--- src/rtl/uart_rx_pkg.sv ---
// Shared UART definitions: frame defaults, receiver state encoding and the
// even-parity convention used by the receiver, transmitter and ALU interface.
package uart_rx_pkg;

    localparam int DEF_N_DATA       = 8;
    localparam int DEF_PARITY_CHECK = 1;
    localparam int DEF_N_TICKS      = 16;

    // Widest data word the parity helper accepts; narrower words are zero-extended.
    localparam int MAX_DATA_W = 32;

    typedef enum logic [2:0] {
        ST_IDLE   = 3'd0,
        ST_START  = 3'd1,
        ST_DATA   = 3'd2,
        ST_PARITY = 3'd3,
        ST_STOP   = 3'd4
    } rx_state_e;

    // Even parity: data bits plus parity bit must hold an even number of ones.
    function automatic logic parity_mismatch(
        input logic [MAX_DATA_W-1:0] data,
        input logic                  parity_bit
    );
        return (^data) ^ parity_bit;
    endfunction

endpackage : uart_rx_pkg

--- src/rtl/uart_rx_baud_rate_gen.sv ---
// Free-running oversampling tick generator; one-cycle tick every
// CLK_FREQ/(BAUD_RATE*N_TICKS) clocks. Shared with the UART transmitter.
module baud_rate_gen #(
    parameter int CLK_FREQ  = 100000000,
    parameter int BAUD_RATE = 9600,
    parameter int N_TICKS   = 16
) (
    input  logic i_clk,
    input  logic i_rst,
    output logic o_tick
);

    localparam int DIV = CLK_FREQ / (BAUD_RATE * N_TICKS);
    localparam int CW  = (DIV > 1) ? $clog2(DIV) : 1;
    localparam logic [CW-1:0] CNT_LAST = CW'(DIV - 1);

    logic [CW-1:0] cnt_q;
    logic [CW-1:0] cnt_d;
    logic          tick_q;
    logic          tick_d;

    // Next count and tick; tick is registered so it is high exactly while cnt_q == DIV-1.
    always_comb begin
        cnt_d  = cnt_q;
        tick_d = 1'b0;
        if (cnt_q == CNT_LAST) begin
            cnt_d = {CW{1'b0}};
        end else begin
            cnt_d = cnt_q + CW'(1);
        end
        tick_d = (cnt_d == CNT_LAST);
    end

    // Divider state registers.
    always_ff @(posedge i_clk or posedge i_rst) begin
        if (i_rst) begin
            cnt_q  <= {CW{1'b0}};
            tick_q <= (CNT_LAST == {CW{1'b0}});
        end else begin
            cnt_q  <= cnt_d;
            tick_q <= tick_d;
        end
    end

    assign o_tick = tick_q;

endmodule : baud_rate_gen

--- src/rtl/uart_rx.sv ---
// UART receiver: synchronises the serial line, samples each bit at its centre
// using an oversampling tick, and presents the frame with a one-cycle done strobe.
module uart_rx
    import uart_rx_pkg::*;
#(
    parameter int N_DATA       = DEF_N_DATA,
    parameter int PARITY_CHECK = DEF_PARITY_CHECK,
    parameter int N_TICKS      = DEF_N_TICKS,
    parameter int CLK_FREQ     = 100000000,
    parameter int BAUD_RATE    = 9600
) (
    input  logic                           i_clk,
    input  logic                           i_rst,
    input  logic                           i_rx,
    output logic [N_DATA+PARITY_CHECK-1:0] o_rx_data,
    output logic                           o_rx_done,
    output logic                           o_parity_err,
    output logic                           o_frame_err
);

    localparam int W  = N_DATA + PARITY_CHECK;
    localparam int TW = $clog2(N_TICKS);
    localparam int BW = (N_DATA > 1) ? $clog2(N_DATA) : 1;

    localparam logic [TW-1:0] TICK_LAST = TW'(N_TICKS - 1);
    localparam logic [TW-1:0] TICK_MID  = TW'(N_TICKS / 2 - 1);
    localparam logic [BW-1:0] BIT_LAST  = BW'(N_DATA - 1);

    logic tick_s;

    baud_rate_gen #(
        .CLK_FREQ (CLK_FREQ),
        .BAUD_RATE(BAUD_RATE),
        .N_TICKS  (N_TICKS)
    ) u_baud_rate_gen (
        .i_clk (i_clk),
        .i_rst (i_rst),
        .o_tick(tick_s)
    );

    logic sync1_q;
    logic sync2_q;
    logic rx_s;

    // Two-flop synchroniser for the asynchronous line; resets to the idle level.
    always_ff @(posedge i_clk or posedge i_rst) begin
        if (i_rst) begin
            sync1_q <= 1'b1;
            sync2_q <= 1'b1;
        end else begin
            sync1_q <= i_rx;
            sync2_q <= sync1_q;
        end
    end

    assign rx_s = sync2_q;

    rx_state_e          state_q,      state_d;
    logic [TW-1:0]      tick_cnt_q,   tick_cnt_d;
    logic [BW-1:0]      bit_cnt_q,    bit_cnt_d;
    logic [N_DATA-1:0]  shift_q,      shift_d;
    logic               parity_bit_q, parity_bit_d;
    logic [W-1:0]       rx_data_q,    rx_data_d;
    logic               rx_done_q,    rx_done_d;
    logic               parity_err_q, parity_err_d;
    logic               frame_err_q,  frame_err_d;

    // Frame sequencing: next state, counters, shift register and output values.
    always_comb begin
        state_d      = state_q;
        tick_cnt_d   = tick_cnt_q;
        bit_cnt_d    = bit_cnt_q;
        shift_d      = shift_q;
        parity_bit_d = parity_bit_q;
        rx_data_d    = rx_data_q;
        rx_done_d    = 1'b0;
        parity_err_d = parity_err_q;
        frame_err_d  = frame_err_q;

        case (state_q)
            ST_IDLE: begin
                if (!rx_s) begin
                    state_d    = ST_START;
                    tick_cnt_d = {TW{1'b0}};
                end else begin
                    state_d = ST_IDLE;
                end
            end

            ST_START: begin
                if (tick_s) begin
                    if (tick_cnt_q == TICK_MID) begin
                        // A start bit that is high at its centre was only a glitch.
                        if (!rx_s) begin
                            state_d    = ST_DATA;
                            tick_cnt_d = {TW{1'b0}};
                            bit_cnt_d  = {BW{1'b0}};
                        end else begin
                            state_d = ST_IDLE;
                        end
                    end else begin
                        tick_cnt_d = tick_cnt_q + TW'(1);
                    end
                end else begin
                    tick_cnt_d = tick_cnt_q;
                end
            end

            ST_DATA: begin
                if (tick_s) begin
                    if (tick_cnt_q == TICK_LAST) begin
                        tick_cnt_d = {TW{1'b0}};
                        shift_d    = N_DATA'({rx_s, shift_q} >> 1);
                        if (bit_cnt_q == BIT_LAST) begin
                            bit_cnt_d = {BW{1'b0}};
                            state_d   = (PARITY_CHECK != 0) ? ST_PARITY : ST_STOP;
                        end else begin
                            bit_cnt_d = bit_cnt_q + BW'(1);
                        end
                    end else begin
                        tick_cnt_d = tick_cnt_q + TW'(1);
                    end
                end else begin
                    tick_cnt_d = tick_cnt_q;
                end
            end

            ST_PARITY: begin
                if (tick_s) begin
                    if (tick_cnt_q == TICK_LAST) begin
                        tick_cnt_d   = {TW{1'b0}};
                        parity_bit_d = rx_s;
                        state_d      = ST_STOP;
                    end else begin
                        tick_cnt_d = tick_cnt_q + TW'(1);
                    end
                end else begin
                    tick_cnt_d = tick_cnt_q;
                end
            end

            ST_STOP: begin
                if (tick_s) begin
                    if (tick_cnt_q == TICK_LAST) begin
                        tick_cnt_d  = {TW{1'b0}};
                        rx_data_d   = W'({parity_bit_q, shift_q});
                        frame_err_d = ~rx_s;
                        if (PARITY_CHECK != 0) begin
                            parity_err_d = parity_mismatch(MAX_DATA_W'(shift_q), parity_bit_q);
                        end else begin
                            parity_err_d = 1'b0;
                        end
                        rx_done_d = 1'b1;
                        state_d   = ST_IDLE;
                    end else begin
                        tick_cnt_d = tick_cnt_q + TW'(1);
                    end
                end else begin
                    tick_cnt_d = tick_cnt_q;
                end
            end

            default: begin
                state_d    = ST_IDLE;
                tick_cnt_d = {TW{1'b0}};
                bit_cnt_d  = {BW{1'b0}};
            end
        endcase
    end

    // Receiver FSM and registered outputs.
    always_ff @(posedge i_clk or posedge i_rst) begin
        if (i_rst) begin
            state_q      <= ST_IDLE;
            tick_cnt_q   <= {TW{1'b0}};
            bit_cnt_q    <= {BW{1'b0}};
            shift_q      <= {N_DATA{1'b0}};
            parity_bit_q <= 1'b0;
            rx_data_q    <= {W{1'b0}};
            rx_done_q    <= 1'b0;
            parity_err_q <= 1'b0;
            frame_err_q  <= 1'b0;
        end else begin
            state_q      <= state_d;
            tick_cnt_q   <= tick_cnt_d;
            bit_cnt_q    <= bit_cnt_d;
            shift_q      <= shift_d;
            parity_bit_q <= parity_bit_d;
            rx_data_q    <= rx_data_d;
            rx_done_q    <= rx_done_d;
            parity_err_q <= parity_err_d;
            frame_err_q  <= frame_err_d;
        end
    end

    assign o_rx_data    = rx_data_q;
    assign o_rx_done    = rx_done_q;
    assign o_parity_err = parity_err_q;
    assign o_frame_err  = frame_err_q;

endmodule : uart_rx

--- config.mk ---
export PLATFORM = ihp-sg13g2
export DESIGN_NAME = uart_rx
export DESIGN_NICKNAME = d
export VERILOG_FILES = /design/src/rtl/uart_rx_pkg.sv /design/src/rtl/uart_rx_baud_rate_gen.sv /design/src/rtl/uart_rx.sv
export SDC_FILE = /design/constraint.sdc
export NUM_CORES = 1
export LEC_CHECK = 0
export ABC_CLOCK_PERIOD_IN_PS = 3820
export BUFFER_PORTS_ARGS = -buffer_cell sg13g2_buf_2
export CORE_MARGIN = 17
export CORE_UTILIZATION = 40
export CTS_CLUSTER_DIAMETER = 80
export DETAILED_ROUTE_END_ITERATION = 8
export GPL_TIMING_DRIVEN = 0
export SYNTH_ARGS = -nofsm -noshare
export SYNTH_HDL_FRONTEND = slang
export SYNTH_SLANG_ARGS = --single-unit
--- constraint.sdc ---
create_clock -name i_clk -period 3.82 [get_ports i_clk]
set_clock_uncertainty 0.2 [all_clocks]
set_input_delay 0.764 -clock i_clk [delete_from_list [all_inputs] [get_ports i_clk]]
set_output_delay 0.764 -clock i_clk [all_outputs]
set_load 0.005 [all_outputs]
* Word level (Yosys, flattened, before mapping)
Index checks and enable logic that the tools add are counted.
** Word-level totals
- Register bits :: 44
- Bits of input ports :: 3
- Output and inout port bits :: 12
- Word-level logic and storage cells :: 78
** Operators by class
- Add/sub/neg operators :: 3
- Equality and inequality tests :: 20
- Multiplexer cells :: 29
- Bitwise gates (word level) :: 3
- Reduce and logical (&&, ||, !) cells :: 10
** Operator list (number)
- $mux W3 :: 15
- $reduce_xor A32 Y1 :: 1
- $eq A10 B10 Y1 const B :: 2
- $mux W4 :: 5
- $pmux W3 S5 :: 1
- $ne A2 B2 Y1 const B :: 6
- $pmux W4 S3 :: 1
- $add A10 B1 Y10 const B :: 1
- $mux W10 :: 1
- $ne A2 B1 Y1 const B :: 5
- $pmux W3 S3 :: 1
- $reduce_and A3 Y1 :: 3
- $reduce_and A9 Y1 :: 1
- $eq A3 B2 Y1 const B :: 2
- $eq A3 B3 Y1 const B :: 2
- $reduce_and A6 Y1 :: 1
- $reduce_or A3 Y1 :: 2
- $add A4 B1 Y4 const B :: 1
- $eq A4 B3 Y1 const B :: 1
- $eq A4 B4 Y1 const B :: 1
- $mux W1 :: 4
- $add A3 B1 Y3 const B :: 1
- $eq A3 B1 Y1 const B :: 1
- $logic_not A3 Y1 :: 1
- other kinds (4) :: 5

* Longest topological paths before layout
- Depth after elaboration :: 5
- Gate-level depth with buffers :: 9
- Depth with buffers taken out :: 5

* By module
A second synthesis with hierarchy kept.
** Second synthesis, totals
- Cells, all modules :: 195
- Area, all modules :: 3813.7 sq um
** By module, submodules not included
- uart_rx :: times used 1, cells each 151, area an instance 2937.4 sq um, seq. area each 1616.6 sq um
- baud_rate_gen :: times used 1, cells each 44, area an instance 876.4 sq um, seq. area each 538.9 sq um

* Worst setup path before layout
Ideal clock, no wire load.
- Path kind :: register to register
- Start :: register u_baud_rate_gen.tick_q, in the netlist u_baud_rate_gen.o_tick
- End :: register rx_data_q[0], in the netlist o_rx_data[0]
- Library setup time :: 0.118 ns
- Data arrival time :: 1.016 ns
- Data required time :: 3.502 ns
- Slack :: 2.486 ns
- Cell stages (with the launch flop) :: 9
- Buffers on the path :: 4
- Period minus slack after synthesis :: 1.334 ns
- Cells stage by stage :: dfrbpq_1 -> and4_1 -> buf_8 -> and2_2 -> buf_8 -> nand3_1 -> buf_4 -> buf_16 -> mux2_1
** On the way
- Longest elaborated chain between the ends :: 1
** Ends and longest elaborated chain
- start: declaration :: line uart_rx_baud_rate_gen.sv:19 : logic tick_q;
- start signal: assignment :: line uart_rx_baud_rate_gen.sv:38 : tick_q <= (CNT_LAST == {CW{1'b0}});
- start signal: assignment :: line uart_rx_baud_rate_gen.sv:41 : tick_q <= tick_d;
- $reduce_and A3 Y1 (no source line)
- end signal: assignment :: line uart_rx.sv:179 : rx_data_q <= {W{1'b0}};
- end signal: assignment :: line uart_rx.sv:189 : rx_data_q <= rx_data_d;
- end: declaration :: line uart_rx.sv:63 : logic [W-1:0] rx_data_q, rx_data_d;
No other way between the ends.
A chain may end at the register's enable or synchronous reset.

* Final worst setup path
- Start :: register u_baud_rate_gen.tick_q, in the netlist u_baud_rate_gen.o_tick
- End :: register rx_data_q[2], in the netlist o_rx_data[2]
The elaborated chain is that of the path after synthesis.

==> flow_summary.yaml <==
floorplan:
  initial_utilization_pct: 42.2
  io-pin-count: 15
  core_area_sq_mm: 0.00934
  dieArea_sq_mm: 0.0178
  fp.dieW_um: 133
  rows: 25
  tap_cells: 0
  die_h_um: 133
synthesis:
  synth_cells: 199
  synthXorXnorAreaFrac_pct: 7.36
  synth-simple-area-share_pct: 15.9
  muxShareOfSynthArea_pct: 8.97
  synth_fp_nets: 202
  yosysUniqueCellTypes: 29
  synth_comb_area_leader: "simple AND/OR/NAND/NOR gates"
  syn_area_sq_mm: 0.00394
  synth_top_flop_cell: "dfrbpq_1"
  syn_avg_cell_area_sq_um: 19.8
  synth_compound_area_share_pct: 6.76
  ys.warnings.count: 1
  ys_ff_latch: 44
  ys_seq_area_share_pct: 54.6
sta:
  hold_ws_ps: 88.4
  slew_headroom_pct: 87.1
  layout_min_cycle_time_ps: 1820
  layout_setup_ws_ps: 2000
  setup_tns_ps: 0
  drv_fanout: 0
  setup_viol: 0
  rsz0062_at_grt: "false"
  worst_pin_slew_ps: 324
  finalCritPeriodShare_pct: 47.5
  fmax_ghz: 0.551
  hold_violations: 0
  report.final.slew_viol_count: 0
clock_tree:
  clockBufferDepth: 2
  path_clk_slew_ps: 40
  cts_buffers: 9
  cts.sinks: 44
  clk_latency_ps: 230
  root_buffer: "buf_4"
  tritoncts: "done"
  cts_setup_buffers: 0
  cts_htree_levels: 3
placed_design:
  place_ws_ps: 1750
  placed_area_sq_mm: 0.00417
  place.gp.congestion: 0.438
  dp.cells: 226
  place_hpwl_mm: 3.90
  io_buffers: 14
finish:
  fill_cells: 547
  antenna_cells: 0
  final_cell_mix: "dfrbpq_1 (44), o21ai_1 (21), buf_1 (15)"
  regArea_sq_mm: 0.00216
  design_area_sq_mm: 0.00433
  fin_cells: 240
  layout-drive-gt1-share_pct: 15.8
  final_common_cell: "dfrbpq_1"
  final_core_util_pct: 46.4
  nets: 241
  syn2layout_area_growth_pct: 9.89
  multi_input_area_sq_mm: 0.00154
global_routing:
  grtUsageTotal_pct: 4.50
  grt_pass1_wl_mm: 8.94
  antenna_found_initial: 0
  grt_overflow: 0
  grt_max_degree: 9
  grt_pass1_vias: 1521
worst_setup_path:
  path_max_fanout: 8
  crit_required_ps: 3730
  critical_path_class: "reg -> reg"
  rr_startpoint: "u_baud_rate_gen.o_tick"
  end_kind: "flop"
  cp-start-kind: "flop"
  cp-startpoint: "u_baud_rate_gen.o_tick"
  crit_arrival_ps: 1720
route:
  drt_first_pass_iters: 4
  dr.first_iter.drc_count: 99
  wl_per_cell_um: 22.1
  drt_wl_total_mm: 5.32
  vias: 1422
  ant_nets: 0
  drt-vias-per-instance: 5.93
  drcViolationCount: 0
hold_path:
  hp-start: "o_parity_err"
  hold_class: "reg -> reg"
status:
  outcome: "complete, no violations"
power_and_ir_drop:
  finalPower_uw: 817
  ir_drop_mv: 1.48
  leakage_nw: 338
  power.density_mw_per_mm2: 188
job:
  drv_cap: 0
metal layers:
layer   up-vias  wire length [um]  part of all wire (%)  global-route usage, %
Metal5        -                 0                     0                      0
Metal4        0                46                  0.87                      0
Metal3       13              2440                    46                   7.36
Metal2      616              2830                    53                   11.1
Metal1      793                 -                     -                      -
cells by family (layout without fill, tap and decap cells):
| kind of cell | count (synthesis) | after routing |
|---|---|---|
| compound gates | 29 | 29 |
| buf+inv | 18 | 59 |
| simple gates | 69 | 69 |
| mux | 19 | 19 |
| xor+xnor | 20 | 20 |
| flops | 44 | 44 |
final timing paths:
kind,endpoint,slack (ps),depth (start not counted)
setup reg to reg,o_rx_data[2],2000,10
hold / removal,o_parity_err,90,2
min in group asynchronous,u_baud_rate_gen.cnt_q[6],670,3
max in group asynchronous,o_frame_err,2020,6
hold reg to reg,o_parity_err,90,2
setup / recovery,o_rx_data[2],2000,10
power breakdown:
part	internal (mW)	total, mW	switching, mW
Clock	0.0896	0.190	0.101
Sequential	0.616	0.617	0.000878
Combinational	0.00249	0.00961	0.00708
Total	0.708	0.817	0.109
what timing repair did:
action                                  in CTS  in global routing
gates resized for setup                      0                  0
endpoints found under the setup margin       0                  0
hold endpoints to repair                     1                  0
hold buffers                                 1                  0
Yosys cell counts, types with 5 or more instances:
library cell,instances,area [sq um]
a21oi_1,6,54.4
buf_8,5,118
dfrbpq_1,44,2160
inv_1,8,43.5
mux2_1,14,254
mux2_2,5,99.8
nand2_1,12,87.1
nand2b_1,8,72.6
nand3_1,6,54.4
nor2_1,13,94.3
nor2b_1,5,45.4
nor3_1,8,72.6
o21ai_1,21,191
xnor2_1,14,203
xor2_1,6,87.1
critical path, stage by stage, from the launching register on:
cell,delay [ps]
dfrbpq_1,220
and4_1,190
buf_8,80
buf_1,150
and2_2,150
buf_8,80
nand3_1,80
buf_4,120
buf_16,80
buf_1,160
mux2_1,180
flip-flops by register name, summed over array words and instances, names as in the netlist:
signal and flops:
u_baud_rate_gen.cnt_q 10, o_rx_done 1, bit_cnt_q 3, state_q 3, tick_cnt_q 4, o_rx_data 9
o_parity_err 1, u_baud_rate_gen.o_tick 1, parity_bit_q 1, shift_q 8, rx_s 1, o_frame_err 1
sync1_q 1
final cells by class:
cell class                      instances  share of cell area (%)
Sequential cell                        44                    49.7
Buffer                                 10                    4.77
Timing Repair Buffer                   28                    5.48
Multi-Input combinational cell        137                    35.5
Inverter                                8                    1.00
Clock inverter                          4                   0.502
Clock buffer                            9                    3.01
Power figures use the tool's default switching activity.
